<file path="src/rtl/state_dump_unit.sv">
// state_dump_unit: freezes the CPU, then streams the register bank and data RAM over valid/ready.
// Optional macro DUMP_CHECKSUM_EN appends an XOR checksum word after the last RAM word.
module state_dump_unit #(
  parameter int unsigned DATA_WIDTH   = 32,
  parameter int unsigned REG_ADDR_W   = 5,
  parameter int unsigned REG_FIRST    = 1,
  parameter int unsigned REG_LAST     = 31,
  parameter int unsigned RAM_ADDR_W   = 8,
  parameter int unsigned RAM_WORDS    = 5,
  parameter int unsigned DRAIN_CYCLES = 4
) (
  input  logic                  clock,
  input  logic                  reset,
  input  logic                  start,
  output logic                  cpu_enable,
  output logic                  busy,
  output logic                  done,
  output logic [REG_ADDR_W-1:0] reg_rd_addr,
  input  logic [DATA_WIDTH-1:0] reg_rd_data,
  output logic [RAM_ADDR_W-1:0] ram_rd_addr,
  input  logic [DATA_WIDTH-1:0] ram_rd_data,
  output logic                  out_valid,
  input  logic                  out_ready,
  output logic [DATA_WIDTH-1:0] out_data,
  output logic [1:0]            out_tag,
  output logic [7:0]            out_index
);

  localparam int unsigned DRAIN_W = (DRAIN_CYCLES > 1) ? $clog2(DRAIN_CYCLES) : 1;
  localparam int unsigned TAG_W   = 2;
  localparam int unsigned IDX_W   = 8;
  localparam logic [TAG_W-1:0] TAG_REG = 2'b00;
  localparam logic [TAG_W-1:0] TAG_RAM = 2'b01;
`ifdef DUMP_CHECKSUM_EN
  localparam logic [TAG_W-1:0] TAG_CSUM = 2'b10;
`endif

  typedef enum logic [3:0] {
    ST_IDLE,
    ST_DRAIN,
    ST_REG,
    ST_REG_OUT,
    ST_RAM_ADDR,
    ST_RAM_WAIT,
    ST_RAM_OUT,
`ifdef DUMP_CHECKSUM_EN
    ST_CSUM,
    ST_CSUM_OUT,
`endif
    ST_FINISH
  } state_t;

  state_t state, next_state;

  logic [DRAIN_W-1:0] drain_cnt;
  logic handshake, reg_last, ram_last, drain_done;
  logic clear_run, drain_step, load_reg, step_reg, enter_ram, load_ram, step_ram;
`ifdef DUMP_CHECKSUM_EN
  logic [DATA_WIDTH-1:0] csum;
  logic load_csum, word_accepted;
`endif

  assign handshake  = out_valid & out_ready;
  assign reg_last   = (reg_rd_addr == REG_ADDR_W'(REG_LAST));
  assign ram_last   = (ram_rd_addr == RAM_ADDR_W'(RAM_WORDS - 1));
  assign drain_done = (drain_cnt == DRAIN_W'(DRAIN_CYCLES - 1));

  // State register
  always_ff @(posedge clock) begin
    if (!reset) state <= ST_IDLE;
    else        state <= next_state;
  end

  // Next-state logic
  always_comb begin
    next_state = state;
    case (state)
      ST_IDLE:     if (start) next_state = ST_DRAIN;
      ST_DRAIN:    if (drain_done) next_state = ST_REG;
      ST_REG:      next_state = ST_REG_OUT;
      ST_REG_OUT:  if (handshake) next_state = reg_last ? ST_RAM_ADDR : ST_REG;
      ST_RAM_ADDR: next_state = ST_RAM_WAIT;
      ST_RAM_WAIT: next_state = ST_RAM_OUT;
`ifdef DUMP_CHECKSUM_EN
      ST_RAM_OUT:  if (handshake) next_state = ram_last ? ST_CSUM : ST_RAM_ADDR;
      ST_CSUM:     next_state = ST_CSUM_OUT;
      ST_CSUM_OUT: if (handshake) next_state = ST_FINISH;
`else
      ST_RAM_OUT:  if (handshake) next_state = ram_last ? ST_FINISH : ST_RAM_ADDR;
`endif
      ST_FINISH:   next_state = ST_IDLE;
      default:     next_state = ST_IDLE;
    endcase
  end

  // Datapath strobes decoded from the current state
  always_comb begin
    clear_run  = 1'b0;
    drain_step = 1'b0;
    load_reg   = 1'b0;
    step_reg   = 1'b0;
    enter_ram  = 1'b0;
    load_ram   = 1'b0;
    step_ram   = 1'b0;
`ifdef DUMP_CHECKSUM_EN
    load_csum     = 1'b0;
    word_accepted = 1'b0;
`endif
    case (state)
      ST_IDLE:     clear_run  = start;
      ST_DRAIN:    drain_step = 1'b1;
      ST_REG:      load_reg   = 1'b1;
      ST_REG_OUT: begin
        step_reg  = handshake & ~reg_last;
        enter_ram = handshake & reg_last;
`ifdef DUMP_CHECKSUM_EN
        word_accepted = handshake;
`endif
      end
      ST_RAM_WAIT: load_ram = 1'b1;
      ST_RAM_OUT: begin
        step_ram = handshake & ~ram_last;
`ifdef DUMP_CHECKSUM_EN
        word_accepted = handshake;
`endif
      end
`ifdef DUMP_CHECKSUM_EN
      ST_CSUM:     load_csum = 1'b1;
`endif
      default: ;
    endcase
  end

  // Registered outputs, read addresses and counters
  always_ff @(posedge clock) begin
    if (!reset) begin
      cpu_enable  <= 1'b1;
      busy        <= 1'b0;
      done        <= 1'b0;
      out_valid   <= 1'b0;
      out_data    <= '0;
      out_tag     <= '0;
      out_index   <= '0;
      reg_rd_addr <= '0;
      ram_rd_addr <= '0;
      drain_cnt   <= '0;
`ifdef DUMP_CHECKSUM_EN
      csum        <= '0;
`endif
    end else begin
      cpu_enable <= (next_state == ST_IDLE);
      busy       <= (next_state != ST_IDLE);
      done       <= (next_state == ST_FINISH);

      if (clear_run)       drain_cnt <= '0;
      else if (drain_step) drain_cnt <= drain_cnt + DRAIN_W'(1);

      if (drain_step)    reg_rd_addr <= REG_ADDR_W'(REG_FIRST);
      else if (step_reg) reg_rd_addr <= reg_rd_addr + REG_ADDR_W'(1);

      if (enter_ram)     ram_rd_addr <= '0;
      else if (step_ram) ram_rd_addr <= ram_rd_addr + RAM_ADDR_W'(1);

      if (load_reg) begin
        out_data  <= reg_rd_data;
        out_tag   <= TAG_REG;
        out_index <= IDX_W'(reg_rd_addr);
      end else if (load_ram) begin
        out_data  <= ram_rd_data;
        out_tag   <= TAG_RAM;
        out_index <= IDX_W'(ram_rd_addr);
      end
`ifdef DUMP_CHECKSUM_EN
      else if (load_csum) begin
        out_data  <= csum;
        out_tag   <= TAG_CSUM;
        out_index <= '0;
      end

      if (clear_run)          csum <= '0;
      else if (word_accepted) csum <= csum ^ out_data;

      if (load_reg | load_ram | load_csum) out_valid <= 1'b1;
      else if (handshake)                  out_valid <= 1'b0;
`else
      if (load_reg | load_ram) out_valid <= 1'b1;
      else if (handshake)      out_valid <= 1'b0;
`endif
    end
  end

endmodule

</file>
<file path="config.mk">
export PLATFORM = asap7
export DESIGN_NAME = state_dump_unit
export DESIGN_NICKNAME = d
export VERILOG_FILES = /design/src/rtl/state_dump_unit.sv
export SDC_FILE = /design/constraint.sdc
export NUM_CORES = 1
export LEC_CHECK = 0
export ABC_CLOCK_PERIOD_IN_PS = 445
export BUFFER_PORTS_ARGS = -buffer_cell BUFx2_ASAP7_75t_R
export CAP_MARGIN = 20
export CELL_PAD_IN_SITES_DETAIL_PLACEMENT = 1
export CELL_PAD_IN_SITES_GLOBAL_PLACEMENT = 2
export CORE_MARGIN = 1.5
export CORE_UTILIZATION = 28
export CORNER = WC
export CTS_BUF_LIST = BUFx8_ASAP7_75t_R
export DETAILED_ROUTE_END_ITERATION = 12
export PLACE_DENSITY_LB_ADDON = 0.1
export SLEW_MARGIN = 20
export SYNTH_ARGS = -nofsm -noshare
export SYNTH_HDL_FRONTEND = slang
export SYNTH_SLANG_ARGS = --single-unit
</file>
<file path="constraint.sdc">
# times in ps, capacitances in fF
create_clock -name clock -period 445 [get_ports clock]
set_clock_uncertainty 10 [all_clocks]
set_input_delay 44.5 -clock clock [delete_from_list [all_inputs] [get_ports clock]]
set_output_delay 44.5 -clock clock [all_outputs]
set_load 5 [all_outputs]
</file>
Yosys cells after proc, flatten, opt, wreduce, memory -nomap -nowiden. Index checks and enable logic that the tools add are counted.

Add/sub/neg operators: 3. Equal/unequal tests: 10. Mux-type cells: 22. Bitwise logic cells: 8. Reductions and logical operators: 10.

Operator list (number): 32-bit two-way mux (2); 4-bit one-hot mux with 7 select lines (1); 4-bit by 3-bit == test with 1-bit output (second input constant) (4); 4-bit two-way mux (4); 1-bit two-way mux (11); 5-bit two-way mux (2); 8-bit by 1-bit adder with 8-bit output (second input constant) (1); 4-bit by 2-bit == test with 1-bit output (second input constant) (2); 8-bit by 3-bit == test with 1-bit output (second input constant) (1); 4-bit logical NOT (2); 2-bit OR reduction (4); 2-bit nonzero test (3); 5-bit by 1-bit adder with 5-bit output (second input constant) (1); 5-bit == test (second input constant) (1); 1-bit AND (4); 4-bit by 1-bit == test with 1-bit output (second input constant) (1); 4-bit nonzero test (1); 3-bit two-way mux (1); 1-bit NOT (3); 2-bit by 1-bit adder with 2-bit output (second input constant) (1); 2-bit == test (second input constant) (1); 2-bit two-way mux (1); 1-bit OR (1).

Bits in registers: 64. Input bits: 68. Output and inout bits: 59. Logic and storage cells: 66.

Logic depth before layout (Yosys ltp). Gate-level depths: netlist of the first run.

Depth in word-level cells: 6. Depth in mapped cells: 7. Gate-level depth less buffers: 5.

Worst setup path after synthesis of the first run. OpenSTA, ideal clock, no wires.

Path kind: register to register. From: register reg_rd_addr[0]. To: register busy. Library setup time: 10.1 ps. Arrival: 415.0 ps. Required time: 424.9 ps. Path slack: 9.9 ps. Cell stages (with the launch flop): 7. Path buffers: 1. Clock period less this slack: 435.1 ps. Cells stage by stage: DFFHQNx1 > OR5x1 > AND5x1 > OR5x1 > AO22x2 > BUFx6f > OR3x1.

Word-level cells in the longest chain between the ends: 5.

Ends and longest elaborated chain: from (decl) (line 18) `output logic [REG_ADDR_W-1:0] reg_rd_addr,`; from (signal assigned) (line 158) `if (drain_step) reg_rd_addr <= REG_ADDR_W'(REG_FIRST);`; from (signal assigned) (line 159) `else if (step_reg) reg_rd_addr <= reg_rd_addr + REG_ADDR_W'(1);`; 5-bit == test (line 64) `assign reg_last = (reg_rd_addr == REG_ADDR_W'(REG_LAST));`; 3-bit two-way mux (line 81) `ST_REG_OUT: if (handshake) next_state = reg_last ? ST_RAM_ADDR : ST_REG;`; 4-bit two-way mux (line 81); 4-bit one-hot mux with 7 select lines (line 77) `case (state)`; 4-bit nonzero test (line 152) `busy <= (next_state != ST_IDLE);`; to (signal assigned) (line 152); to (decl) (line 16) `output logic busy,`.

Every way passes these cells. A chain may end at the register's enable or synchronous reset.

Worst setup path in the final report of the first run.
From: register state[0]. To: register reg_rd_addr[3].

Word-level cells in the longest chain between the ends: 3. Elaborated cells on any way between the ends: 5. Those cells by class: eq/ne: 2; mux: 2; reduce/logical: 1.

Ends and longest elaborated chain: from (decl) (line 53) `state_t state, next_state;`; from (signal assigned) (line 71) `else state <= next_state;`; 4-bit by 1-bit == test with 1-bit output (line 109) `case (state)`; 1-bit two-way mux (line 109); 2-bit OR reduction (no line).

Parallel ways exist; a longest one is shown, timed or not.

==> results of run 1 <==
-- final cells by class --
cell class	count	area share [%]
timing repair buffer	151	18.91
multi-input combinational	233	38.11
clock inverter	4	0.3820
inverter	63	4.513
sequential	63	30.09
tie	1	0.07163
clock buffer	12	3.438
tap	94	4.489
-- stage by stage --
stage / utilization [%] / setup slack [ps]
3_5_place_dp: 35.86 / 28.92
3_3_place_gp: 35.86 / 34.64
5_1_grt: 37.28 / 14.41
6_report: 37.28 / 31.07
4_1_cts: 37.28 / 28.82
2_1_floorplan: - / 9.949
-- metal layers --
metal  share of wire (%)  vias up
M2                    41     2034
M3                    43      208
M1                     -     1553
M6                     0        0
M4                   8.4       87
M5                   7.3        0
M7                     0        -
-- state kept, by name, indices dropped and copies added (netlist names) --
register     flops
cpu_enable       1
out_index        8
state            3
out_valid        1
busy             1
drain_cnt        2
done             1
out_data        32
reg_rd_addr      5
ram_rd_addr      8
out_tag          1
-- worst register-to-register path: stages (launching register included) --
cell	delay, ps
DFFHQNx1_ASAP7_75t_R	81
BUFx2_ASAP7_75t_R	54
NOR2x1_ASAP7_75t_R	34
AND5x1_ASAP7_75t_R	77
AND3x1_ASAP7_75t_R	57
AO21x1_ASAP7_75t_R	36
AND4x1_ASAP7_75t_R	44
-- worst paths after layout --
path	startpoint	end	slack, ps	cells past startpoint
max	state[0]	reg_rd_addr[3]	31	6
min	reg_rd_data[5]	out_data[5]	19	3
max reg2reg	state[0]	reg_rd_addr[3]	31	6
min reg2reg	out_tag[0]	out_tag[0]	92	2
-- placed cells by master (no fill, tap or decap), types with 2 or more instances in the layout --
cell and instances:
AND2x2_ASAP7_75t_R 45, AND3x1_ASAP7_75t_R 12, AND4x1_ASAP7_75t_R 3, AND5x1_ASAP7_75t_R 3, AO21x1_ASAP7_75t_R 35, AO32x1_ASAP7_75t_R 2
BUFx2_ASAP7_75t_R 140, BUFx3_ASAP7_75t_R 4, BUFx6f_ASAP7_75t_R 6, BUFx8_ASAP7_75t_R 12, DFFHQNx1_ASAP7_75t_R 63, INVx1_ASAP7_75t_R 64
INVx2_ASAP7_75t_R 2, NAND2x1_ASAP7_75t_R 9, NOR2x1_ASAP7_75t_R 4, OA211x2_ASAP7_75t_R 13, OA21x2_ASAP7_75t_R 72, OAI21x1_ASAP7_75t_R 2
OR2x2_ASAP7_75t_R 3, OR3x1_ASAP7_75t_R 8, OR4x1_ASAP7_75t_R 2, OR5x1_ASAP7_75t_R 7, XNOR2x2_ASAP7_75t_R 7
-- where the power goes --
part	switching [mW]	internal, mW
Clock	0.0487	0.0730
Sequential	0.000770	0.134
Combinational	0.0109	0.0142
-- logic make-up after synthesis --
logic type / Yosys count
DFF: 63
other: 1
AOI/OAI and AO/OA: 128
buffers and inverters: 97
xor gates and xnor gates: 8
and+or+nand+nor: 97
==> qor.log, run 1 <==
[status] outcome complete, no violations
[sta] actual transition at the worst max-transition pin 160.7 ps
[clocking] number of gates resized after CTS 0
[clocking] clock insertion delay at the later pin of the skew report 75 ps
[layout] post-synthesis to final-layout area growth 29.94%
[synthesis] most frequently used flop master after synthesis DFFHQNx1_ASAP7_75t_R
[synthesis] Mapped Nets 462
[routing] M2 layer wirelength in the final routing 551 um
[clocking] hold_buf cts 0
[sta] max-slew violation count 0
[layout] Filler Cell Count 1,057
[global_route] M2 layer usage reported by global route 14.40%
[critical_path] kind of critical path flip-flop to flip-flop
[critical_path] cell breakdown of the critical path BUFx2, NOR2x1, AND5x1, AND3x1, AO21x1, AND4x1
[place] total placed cells including tap cells 605
[critical_path] Req. time, crit path 489 ps
[synthesis] area share of fa/ha/maj cells after synthesis 0%
[place] number of port buffers 125
[floorplanning] height of the chip 15.95 um
[clocking] Num CTS Buffers 9
[power] Static Leak 951.9 nW
[floorplanning] row cnt 47
[clocking] post-CTS setup buffer count 0
[synthesis] register area share after synthesis 39.09%
[synthesis] post-synthesis compound-gate area fraction 27.80%
[critical_path] cell at the slowest stage of the critical path DFFHQNx1_ASAP7_75t_R
[global_route] wire length of the first global-routing pass 2.001 mm
[global_route] GR Util All Layers 6.394%
[routing] number of routed nets with antenna violations 0
[layout] Register Area 18.37 um2
[sta] worst slew margin relative to its limit 49.78%
[clocking] Clock transition at path regs 22 ps
[global_route] via count of the first global-routing pass 3,814
[global_route] M3 track demand over resource 11.44%
[place] post-detailed-placement half-perimeter wirelength 1.029 mm
[clocking] largest buffer count on any clock path 2
[critical_path] largest fanout on the critical path 10
[place] Final GP Congestion 0.5393
[synthesis] Netlist Area Pre-Place 46.99 um2
[layout] Total Nets Final 590
[floorplanning] placeable core area 163.8 um2
[synthesis] largest cells by area after synthesis DFFHQNx1_ASAP7_75t_R, OA21x2_ASAP7_75t_R, AND2x2_ASAP7_75t_R, AO21x1_ASAP7_75t_R, INVx1_ASAP7_75t_R
[sta] Post-Route Setup TNS 0 ps
[synthesis] share of Yosys cell area claimed by the top area cell type 39.09%
[global_route] pin count of the biggest net entering global routing 36
[synthesis] synthesized instance count 394
[power] Power, Total 0.2830 mW
[routing] Residual DRC 0
[clocking] number of clock sinks 63
[clocking] TritonCTS clock tree done
[run] max-cap check violation count 0
[layout] Antenna Diode Count 0
[routing] total via count in the routed design 3,882
[synthesis] Seq cells post-synth 63
[critical_path] arrival time at the worst endpoint 458 ps
[layout] share of post-route cells with drive strength above 1 58.63%
[layout] post-route cell area 61.06 um2
[global_route] most crowded layer after global routing M2
[clocking] CTS root buf BUFx8_ASAP7_75t_R
[routing] M3 WL 571 um
[power] Power Density 4634 mW/mm2
[place] instance area at placement 58.73 um2
[critical_path] crit start category flip-flop
[sta] number of endpoints with negative hold slack in the final report 0
[synthesis] yosys synthesis warning count 1
[global_route] overall overflow remaining after global route 0
[global_route] M4 Use GR 2.263%
[layout] Cell Count, Final, Fillers Out 621
[floorplanning] area enclosed by the die boundary 254.5 um2
[clocking] level count of the clock H-tree 3
[power] Peak supply drop 0.001441 V
[routing] post-detailed-route wirelength per cell 2.145 um
[layout] area of the multi-input gates 23.27 um2
[floorplanning] width of the chip 15.95 um
[sta] setup repair after global routing missed its margin false
[critical_path] kind of cell adding the most delay to the critical path simple AND/OR/NAND/NOR gates
[synthesis] Netlist cell types 27
[routing] wire length after detailed routing 1.332 mm
[floorplanning] Initial Util 28.69%
[synthesis] leading cell type by number of instances after synthesis OA21x2_ASAP7_75t_R
[critical_path] highest cell delay on the worst timing path 81 ps
[routing] initial drt markers 137
[sta] minimum period implied by the final worst setup slack 413.9 ps
[sta] # setup viols final 0
[routing] drt via density 6.251
[critical_path] crit path buf inv count 1
[synthesis] combinational family with the most area after synthesis compound AO/OA/AOI/OAI gates
[floorplanning] I/O pin total 127
[synthesis] cell type with the largest total area after synthesis DFFHQNx1_ASAP7_75t_R
[synthesis] simple logic cell fraction of the synthesized area 18.99%
[synthesis] xor-xnor portion of the synthesized cell area 2.730%
[sta] final worst-path cycle share 93.02%
[worst_hold_path] classification of the worst-slack hold path input pin to flip-flop
[sta] max frequency 2.416 GHz
[sta] final hold slack 19.24 ps
[critical_path] critical path endpoint category flip-flop
[synthesis] leading post-synthesis cells by instance count OA21x2_ASAP7_75t_R, DFFHQNx1_ASAP7_75t_R, INVx1_ASAP7_75t_R
[routing] drt pass-1 iters 4
[synthesis] average instance area after synthesis 0.1193 um2
[synthesis] proportion of synthesized flip-flops having asynchronous set or reset 0%
[routing] M4 wire length 112 um
No activity file was read; power rests on OpenSTA's default activity.
==> run 2: changes to the inputs <==
--- a/config.mk
+++ b/config.mk
@@ -7,7 +7,7 @@
 export LEC_CHECK = 0
 export ABC_CLOCK_PERIOD_IN_PS = 445
 export BUFFER_PORTS_ARGS = -buffer_cell BUFx2_ASAP7_75t_R
-export CAP_MARGIN = 20
+export CAP_MARGIN = 30
 export CELL_PAD_IN_SITES_DETAIL_PLACEMENT = 1
 export CELL_PAD_IN_SITES_GLOBAL_PLACEMENT = 2
 export CORE_MARGIN = 1.5
@@ -16,6 +16,7 @@
 export CTS_BUF_LIST = BUFx8_ASAP7_75t_R
 export DETAILED_ROUTE_END_ITERATION = 12
 export PLACE_DENSITY_LB_ADDON = 0.1
+export RECOVER_POWER = 100
 export SLEW_MARGIN = 20
 export SYNTH_ARGS = -nofsm -noshare
 export SYNTH_HDL_FRONTEND = slang
==> run 2 against run 1 <==
- global-route usage did not move
- sequential share of layout area rose by 0.072 points
- register-to-register slack got worse by 6 ps
- utilization decreased by 0.089 points
- combinational power about the same
- worst hold slack about the same
- via count is 0.26% higher
- fmax shrank 1.4%
- sequential power about the same
- non-clock buffer count unchanged
- largest cell class unchanged
- largest power group unchanged
==> qor.log, run 2 (synthesis gave the netlist of run 1 again) <==
[routing] initial drt markers 129 [was 137]
[power] Switching Power 0.06043 mW [was 0.06040 mW]
[power] Power, Total 0.2830 mW [about the same]
[layout] commonest cells after routing, fill and taps aside BUFx2_ASAP7_75t_R, OA21x2_ASAP7_75t_R, INVx1_ASAP7_75t_R [unchanged]
[clocking] clock insertion delay at the later pin of the skew report 75 ps [about the same]
[clocking] number of clock sinks 63 [unchanged]
[layout] Antenna Diode Count 0 [unchanged]
[critical_path] crit start category flip-flop [unchanged]
[global_route] pin count of the biggest net entering global routing 36 [unchanged]
[global_route] wire length of the first global-routing pass 2.001 mm [unchanged]
[sta] final hold slack 19.24 ps [about the same]
[layout] share of post-route cells with drive strength above 1 58.44% [was 58.63%]
[layout] number of flip-flops in the largest register 32 [unchanged]
[clocking] TritonCTS clock tree done [unchanged]
[run] max-cap check violation count 0 [unchanged]
[power] Static Leak 944.2 nW [was 951.9 nW]
[critical_path] depth of the worst register-to-register path 6 [unchanged]
[clocking] Num CTS Buffers 9 [unchanged]
[layout] most common cell after layout, fill and taps aside BUFx2_ASAP7_75t_R [unchanged]
[clocking] largest buffer count on any clock path 2 [unchanged]
[sta] Post-Route Setup TNS 0 ps [unchanged]
[critical_path] kind of critical path flip-flop to flip-flop [unchanged]
[status] outcome complete, no violations [unchanged]
[sta] min setup slack post-route 25.18 ps [was 31.07 ps]
[power] cell-internal power 0.2216 mW [about the same]
[routing] Residual DRC 0 [unchanged]
[worst_hold_path] Hold Crit Depth 3 [unchanged]
[global_route] GR Util All Layers 6.394% [unchanged]
[floorplanning] Initial Util 28.69% [unchanged]
[critical_path] crit path buf inv count 2 [was 1]
[global_route] overall overflow remaining after global route 0 [unchanged]
[place] number of port buffers 125 [unchanged]
[critical_path] setup slack on the worst flop-to-flop path 25 ps [was 31 ps]
[critical_path] destination of the worst register-to-register timing path out_data[21] [was reg_rd_addr[3]]
[routing] post-detailed-route wirelength per cell 2.148 um [was 2.145 um]
[layout] Top Registers out_data (32), out_index (8), ram_rd_addr (8) [unchanged]
[routing] drt via density 6.267 [was 6.251]
[routing] number of routed nets with antenna violations 0 [unchanged]
[place] Final GP Congestion 0.5393 [unchanged]
[floorplanning] height of the chip 15.95 um [unchanged]
[worst_hold_path] worst hold path endpoint out_data[5] [unchanged]
[sta] number of endpoints with negative hold slack in the final report 0 [unchanged]
[layout] area of the multi-input gates 23.26 um2 [was 23.27 um2]
[routing] drt pass-1 iters 4 [unchanged]
[floorplanning] I/O pin total 127 [unchanged]
[place] post-detailed-placement half-perimeter wirelength 1.029 mm [unchanged]
[floorplanning] row cnt 47 [unchanged]
[sta] max-slew violation count 0 [unchanged]
[sta] # setup viols final 0 [unchanged]
[power] clock share of power 43.1% [was 43.0%]
[floorplanning] width of the chip 15.95 um [unchanged]
[critical_path] critical path endpoint category flip-flop [unchanged]
[critical_path] cell breakdown of the critical path INVx1, AND3x1, BUFx3, AND2x2, AO21x1, OA21x2 [was BUFx2, NOR2x1, AND5x1, AND3x1, AO21x1, AND4x1]
[floorplanning] placeable core area 163.8 um2 [unchanged]
[sta] max frequency 2.382 GHz [was 2.416 GHz]
[layout] Register Area 18.37 um2 [unchanged]
[power] fraction of power spent switching nets 21.36% [was 21.35%]
[power] Power Density 4645 mW/mm2 [was 4634 mW/mm2]
[clocking] Clock transition at path regs 22 ps [about the same]
[floorplanning] area enclosed by the die boundary 254.5 um2 [unchanged]
[clocking] hold_buf cts 0 [unchanged]
[layout] Cell Count, Final, Fillers Out 621 [unchanged]
[sta] actual transition at the worst max-transition pin 150.2 ps [was 160.7 ps]
[place] Placement Setup Slack 28.92 ps [unchanged]
[routing] total via count in the routed design 3,892 [was 3,882]
[layout] largest register by flop count out_data [unchanged]
[clocking] CTS root buf BUFx8_ASAP7_75t_R [unchanged]
[sta] worst slew margin relative to its limit 53.06% [was 49.78%]
[power] sequential power share 47.8% [about the same]
[critical_path] highest cell delay on the worst timing path 108 ps [was 81 ps]
[critical_path] arrival time at the worst endpoint 466 ps [was 458 ps]
[layout] Total Nets Final 590 [unchanged]
[clocking] number of gates resized after CTS 0 [unchanged]
[power] Peak supply drop 0.001440 V [was 0.001441 V]
[layout] Filler Cell Count 1,060 [was 1,057]
[place] total placed cells including tap cells 605 [unchanged]
[clocking] post-CTS setup buffer count 0 [unchanged]
[critical_path] kind of cell adding the most delay to the critical path simple AND/OR/NAND/NOR gates [unchanged]
[critical_path] reg-to-reg startpoint state[2] [was state[0]]
[worst_hold_path] classification of the worst-slack hold path input pin to flip-flop [unchanged]
[power] Comb pwr share 9.1% [about the same]
[critical_path] largest fanout on the critical path 21 [was 10]
[sta] setup repair after global routing missed its margin false [unchanged]
[sta] final worst-path cycle share 94.34% [was 93.02%]
[sta] minimum period implied by the final worst setup slack 419.8 ps [was 413.9 ps]
[worst_hold_path] launch point of the worst hold path reg_rd_data[5] [unchanged]
[routing] wire length after detailed routing 1.334 mm [was 1.332 mm]
[critical_path] Req. time, crit path 491 ps [was 489 ps]
[global_route] via count of the first global-routing pass 3,814 [unchanged]
[critical_path] cell at the slowest stage of the critical path DFFHQNx1_ASAP7_75t_R [unchanged]
[clocking] level count of the clock H-tree 3 [unchanged]
[layout] post-synthesis to final-layout area growth 29.63% [was 29.94%]
## run 2: changes by cell type in the layout (fill, tap and decap cells not counted)
| cell | before | now |
|---|---|---|
| BUFx3_ASAP7_75t_R | 4 | 3 |
| AO22x1_ASAP7_75t_R | 0 | 1 |
| BUFx5_ASAP7_75t_R | 1 | 0 |
| AO22x2_ASAP7_75t_R | 1 | 0 |
| BUFx6f_ASAP7_75t_R | 6 | 5 |
| BUFx2_ASAP7_75t_R | 140 | 143 |
## run 2: worst reg2reg max path: stages, from the launching register on
cell and delay (ps):
DFFHQNx1_ASAP7_75t_R 108, INVx1_ASAP7_75t_R 37, AND3x1_ASAP7_75t_R 67, BUFx3_ASAP7_75t_R 72, AND2x2_ASAP7_75t_R 52, AO21x1_ASAP7_75t_R 24
OA21x2_ASAP7_75t_R 31
## run 2: area by class of cell
class	count	area share (%)
clock buffers	12	3.447
clock inverters	4	0.3830
inverters	63	4.524
multi-input cells	233	38.18
flip-flops and latches	63	30.16
well taps	94	4.500
tie cells	1	0.07180
repair buffers	151	18.74
## run 2: worst max-delay path by stage
stage | start | endpoint | cells past startpoint
final | state[2] | out_data[21] | 6
after global routing | state[2] | out_data[29] | 6
after CTS | state[0] | reg_rd_addr[3] | 6
after detailed placement | state[0] | reg_rd_addr[3] | 6
after global placement | state[0] | busy | 6
after floorplan | reg_rd_addr[0] | busy | 6
## run 2: routing by layer
metal  GRT usage [%]  up-vias  wire (um)
M1                 -     1553          -
M2             14.40     2042        548
M3             11.44      210        573
M6                 0        0          0
M4             2.263       87        115
M7                 0        -          0
M5             3.386        0         97
## run 2: through the flow
stage | util (%) | instance area (um2)
2_1_floorplan | - | 46.99
3_3_place_gp | 35.86 | 58.73
3_5_place_dp | 35.86 | 58.73
4_1_cts | 37.28 | 61.06
5_1_grt | 37.19 | 60.92
6_report | 37.19 | 60.92
## run 2: power by group through the flow
stage	combinational, mW	sequential [mW]	clock, mW
6_report	0.0258	0.135	0.122
5_1_grt	0.0272	0.135	0.130
4_1_cts	0.0261	0.135	0.125
3_5_place_dp	0.0260	0.140	0
3_3_place_gp	0.0261	0.140	0
2_1_floorplan	0.0150	0.140	0
==> run 3: changes to the inputs <==
--- a/config.mk
+++ b/config.mk
@@ -17,6 +17,7 @@
 export DETAILED_ROUTE_END_ITERATION = 12
 export PLACE_DENSITY_LB_ADDON = 0.1
 export RECOVER_POWER = 100
+export REMOVE_ABC_BUFFERS = 1
 export SLEW_MARGIN = 20
 export SYNTH_ARGS = -nofsm -noshare
 export SYNTH_HDL_FRONTEND = slang
==> run 3 against run 2 <==
- sequential power about the same
- sequential cell count unchanged
- register-to-register slack better by 2 ps
- worst setup slack better by 1.9 ps
- utilization down 0.51 points
- die area unchanged
- wire length up 1.6%
- final cell count down 0.97%
- critical path type unchanged
==> qor.log, run 3 (synthesis gave the netlist of run 1 again) <==
[layout] most common cell after layout, fill and taps aside BUFx2_ASAP7_75t_R [unchanged]
[floorplanning] I/O pin total 127 [unchanged]
[place] Final GP Congestion 0.5406 [was 0.5393]
[layout] largest register by flop count out_data [unchanged]
[power] sequential power share 49.9% [was 47.8%]
[critical_path] setup slack on the worst flop-to-flop path 27 ps [was 25 ps]
[layout] post-synthesis to final-layout area growth 27.86% [was 29.63%]
[global_route] via count of the first global-routing pass 3,930 [was 3,814]
[power] Power Density 4518 mW/mm2 [was 4645 mW/mm2]
[sta] max-slew violation count 0 [unchanged]
[layout] Antenna Diode Count 0 [unchanged]
[layout] number of flip-flops in the largest register 32 [unchanged]
[sta] max frequency 2.393 GHz [was 2.382 GHz]
[place] total placed cells including tap cells 599 [was 605]
[routing] M3 WL 571 um [was 573 um]
[place] post-detailed-placement half-perimeter wirelength 1.025 mm [was 1.029 mm]
[power] cell-internal power 0.2062 mW [was 0.2216 mW]
[power] fraction of power spent switching nets 23.71% [was 21.36%]
[floorplanning] width of the chip 15.95 um [unchanged]
[routing] Residual DRC 0 [unchanged]
[critical_path] reg-to-reg startpoint reg_rd_addr[1] [was state[2]]
[routing] initial drt markers 62 [was 129]
[global_route] GR Util All Layers 6.563% [was 6.394%]
[critical_path] depth of the worst register-to-register path 5 [was 6]
[floorplanning] row cnt 47 [unchanged]
[sta] minimum period implied by the final worst setup slack 418.0 ps [was 419.8 ps]
[critical_path] critical path endpoint category flip-flop [unchanged]
[layout] Total Nets Final 584 [was 590]
[clocking] largest buffer count on any clock path 2 [unchanged]
[layout] Top Registers out_data (32), out_index (8), ram_rd_addr (8) [unchanged]
[critical_path] cell breakdown of the critical path OR5x1, AND5x1, OR5x1, AO22x1, OR3x1 [was INVx1, AND3x1, BUFx3, AND2x2, AO21x1, OA21x2]
[critical_path] crit path buf inv count 0 [was 2]
[power] Peak supply drop 0.001300 V [was 0.001440 V]
[place] number of port buffers 125 [unchanged]
[critical_path] Req. time, crit path 508 ps [was 491 ps]
[critical_path] highest cell delay on the worst timing path 93 ps [was 108 ps]
[floorplanning] height of the chip 15.95 um [unchanged]
[power] clock share of power 40.6% [was 43.1%]
[routing] post-detailed-route wirelength per cell 2.205 um [was 2.148 um]
[sta] # setup viols final 0 [unchanged]
[global_route] wire length of the first global-routing pass 2.046 mm [was 2.001 mm]
[critical_path] kind of critical path flip-flop to flip-flop [unchanged]
[routing] uppermost layer routed M5 [unchanged]
[worst_hold_path] classification of the worst-slack hold path input pin to flip-flop [unchanged]
[sta] final hold slack 5.327 ps [was 19.24 ps]
[critical_path] largest fanout on the critical path 4 [was 21]
[clocking] Clock transition at path regs 22 ps [about the same]
[floorplanning] area enclosed by the die boundary 254.5 um2 [unchanged]
[floorplanning] placeable core area 163.8 um2 [unchanged]
[critical_path] crit start category flip-flop [unchanged]
[sta] actual transition at the worst max-transition pin 95.42 ps [was 150.2 ps]
[sta] number of endpoints with negative hold slack in the final report 0 [unchanged]
[routing] wire length after detailed routing 1.356 mm [was 1.334 mm]
[power] Comb pwr share 9.5% [was 9.1%]
[clocking] number of gates resized after CTS 0 [unchanged]
[worst_hold_path] launch point of the worst hold path reset [was reg_rd_data[5]]
[layout] share of post-route cells with drive strength above 1 58.16% [was 58.44%]
[critical_path] kind of cell adding the most delay to the critical path simple AND/OR/NAND/NOR gates [unchanged]
[power] Static Leak 922.2 nW [was 944.2 nW]
[sta] setup repair after global routing missed its margin false [unchanged]
[sta] worst slew margin relative to its limit 70.18% [was 53.06%]
[clocking] post-CTS setup buffer count 0 [unchanged]
[global_route] pin count of the biggest net entering global routing 29 [was 36]
[clocking] CTS root buf BUFx8_ASAP7_75t_R [unchanged]
[clocking] TritonCTS clock tree done [unchanged]
[routing] M4 wire length 113 um [was 115 um]
[layout] commonest cells after routing, fill and taps aside BUFx2_ASAP7_75t_R, OA21x2_ASAP7_75t_R, INVx1_ASAP7_75t_R, DFFHQNx1_ASAP7_75t_R, AND2x2_ASAP7_75t_R [was BUFx2_ASAP7_75t_R, OA21x2_ASAP7_75t_R, INVx1_ASAP7_75t_R]
[worst_hold_path] Hold Crit Depth 2 [was 3]
[floorplanning] Initial Util 28.69% [unchanged]
[layout] Cell Count, Final, Fillers Out 615 [was 621]
[global_route] overall overflow remaining after global route 0 [unchanged]
[clocking] number of clock sinks 63 [unchanged]
[clocking] level count of the clock H-tree 3 [unchanged]
[routing] total via count in the routed design 3,849 [was 3,892]
[power] Switching Power 0.06437 mW [was 0.06043 mW]
[worst_hold_path] worst hold path endpoint done [was out_data[5]]
[routing] number of routed nets with antenna violations 0 [unchanged]
[routing] drt pass-1 iters 4 [unchanged]
[status] outcome complete, no violations [unchanged]
[clocking] clock insertion delay at the later pin of the skew report 76 ps [was 75 ps]
[critical_path] arrival time at the worst endpoint 481 ps [was 466 ps]
[run] max-cap check violation count 0 [unchanged]
[clocking] hold_buf cts 0 [unchanged]
[routing] M2 layer wirelength in the final routing 594 um [was 548 um]
[critical_path] destination of the worst register-to-register timing path busy [was out_data[21]]
[sta] final worst-path cycle share 93.92% [was 94.34%]
[clocking] Num CTS Buffers 9 [unchanged]
[routing] drt via density 6.259 [was 6.267]
[critical_path] cell type with the highest occurrence count on the critical path OR5x1_ASAP7_75t_R
[critical_path] cell at the slowest stage of the critical path DFFHQNx1_ASAP7_75t_R [unchanged]
==> run 3: changes by cell type in the layout (fill, tap and decap cells not counted) <==
cell	before	now
BUFx6f_ASAP7_75t_R	5	4
BUFx8_ASAP7_75t_R	12	9
BUFx3_ASAP7_75t_R	3	1
INVx2_ASAP7_75t_R	2	4
BUFx2_ASAP7_75t_R	143	140
INVx3_ASAP7_75t_R	1	2
INVx1_ASAP7_75t_R	64	63
INVx4_ASAP7_75t_R	0	1
==> run 3: worst reg2reg max path, stage by stage (launching register included) <==
cell and delay, ps:
DFFHQNx1_ASAP7_75t_R 93, OR5x1_ASAP7_75t_R 83, AND5x1_ASAP7_75t_R 55, OR5x1_ASAP7_75t_R 72, AO22x1_ASAP7_75t_R 53, OR3x1_ASAP7_75t_R 48
==> run 3: how the worst max path moves through the flow <==
| stage | slack [ps] | cells after the start | to | start |
|---|---|---|---|---|
| finish | 27 | 5 | busy | reg_rd_addr[1] |
| global route | 17 | 5 | busy | reg_rd_addr[1] |
| CTS | 32 | 4 | ram_rd_addr[4] | state[1] |
| detailed placement | 31 | 4 | ram_rd_addr[4] | state[1] |
| global placement | 30 | 4 | ram_rd_addr[4] | state[1] |
| floorplan | -101 | 5 | busy | state[2] |
==> run 3: final cells by class <==
type | count | area [um2]
multi-input cells | 233 | 23.26
repair buffers | 145 | 10.88
fillers | 1042 | 103.7
well taps | 94 | 2.741
flip-flops and latches | 63 | 18.37
clock inverters | 7 | 0.4666
tie cells | 1 | 0.04374
clock buffers | 9 | 1.575
inverters | 63 | 2.756
==> run 3: per-layer routing <==
layer,vias to the layer above,global-route usage [%]
M1,1541,-
M2,2030,15.03
M3,204,12.18
M4,74,2.106
M5,0,2.816
M6,0,0
M7,-,0
==> run 3: through the flow <==
stage | total power [mW] | setup TNS, ps | cell area, um2 | worst slack, ps | utilization (%)
global placement | 0.1658 | 0 | 58.06 | 30.12 | 35.45
floorplan | 0.1526 | -3639 | 44.44 | -101.1 | -
CTS | 0.2742 | 0 | 60.10 | 32.43 | 36.70
detailed placement | 0.1657 | 0 | 58.06 | 31.35 | 35.45
global route | 0.2804 | 0 | 60.08 | 16.86 | 36.69
finish | 0.2715 | 0 | 60.08 | 27.04 | 36.69
==> run 3: power by group through the flow <==
stage	clock network [mW]	logic, mW	registers (mW)
finish	0.110	0.0257	0.135
CTS	0.113	0.0259	0.135
floorplan	0	0.0123	0.140
global route	0.118	0.0269	0.135
global placement	0	0.0259	0.140
detailed placement	0	0.0258	0.140
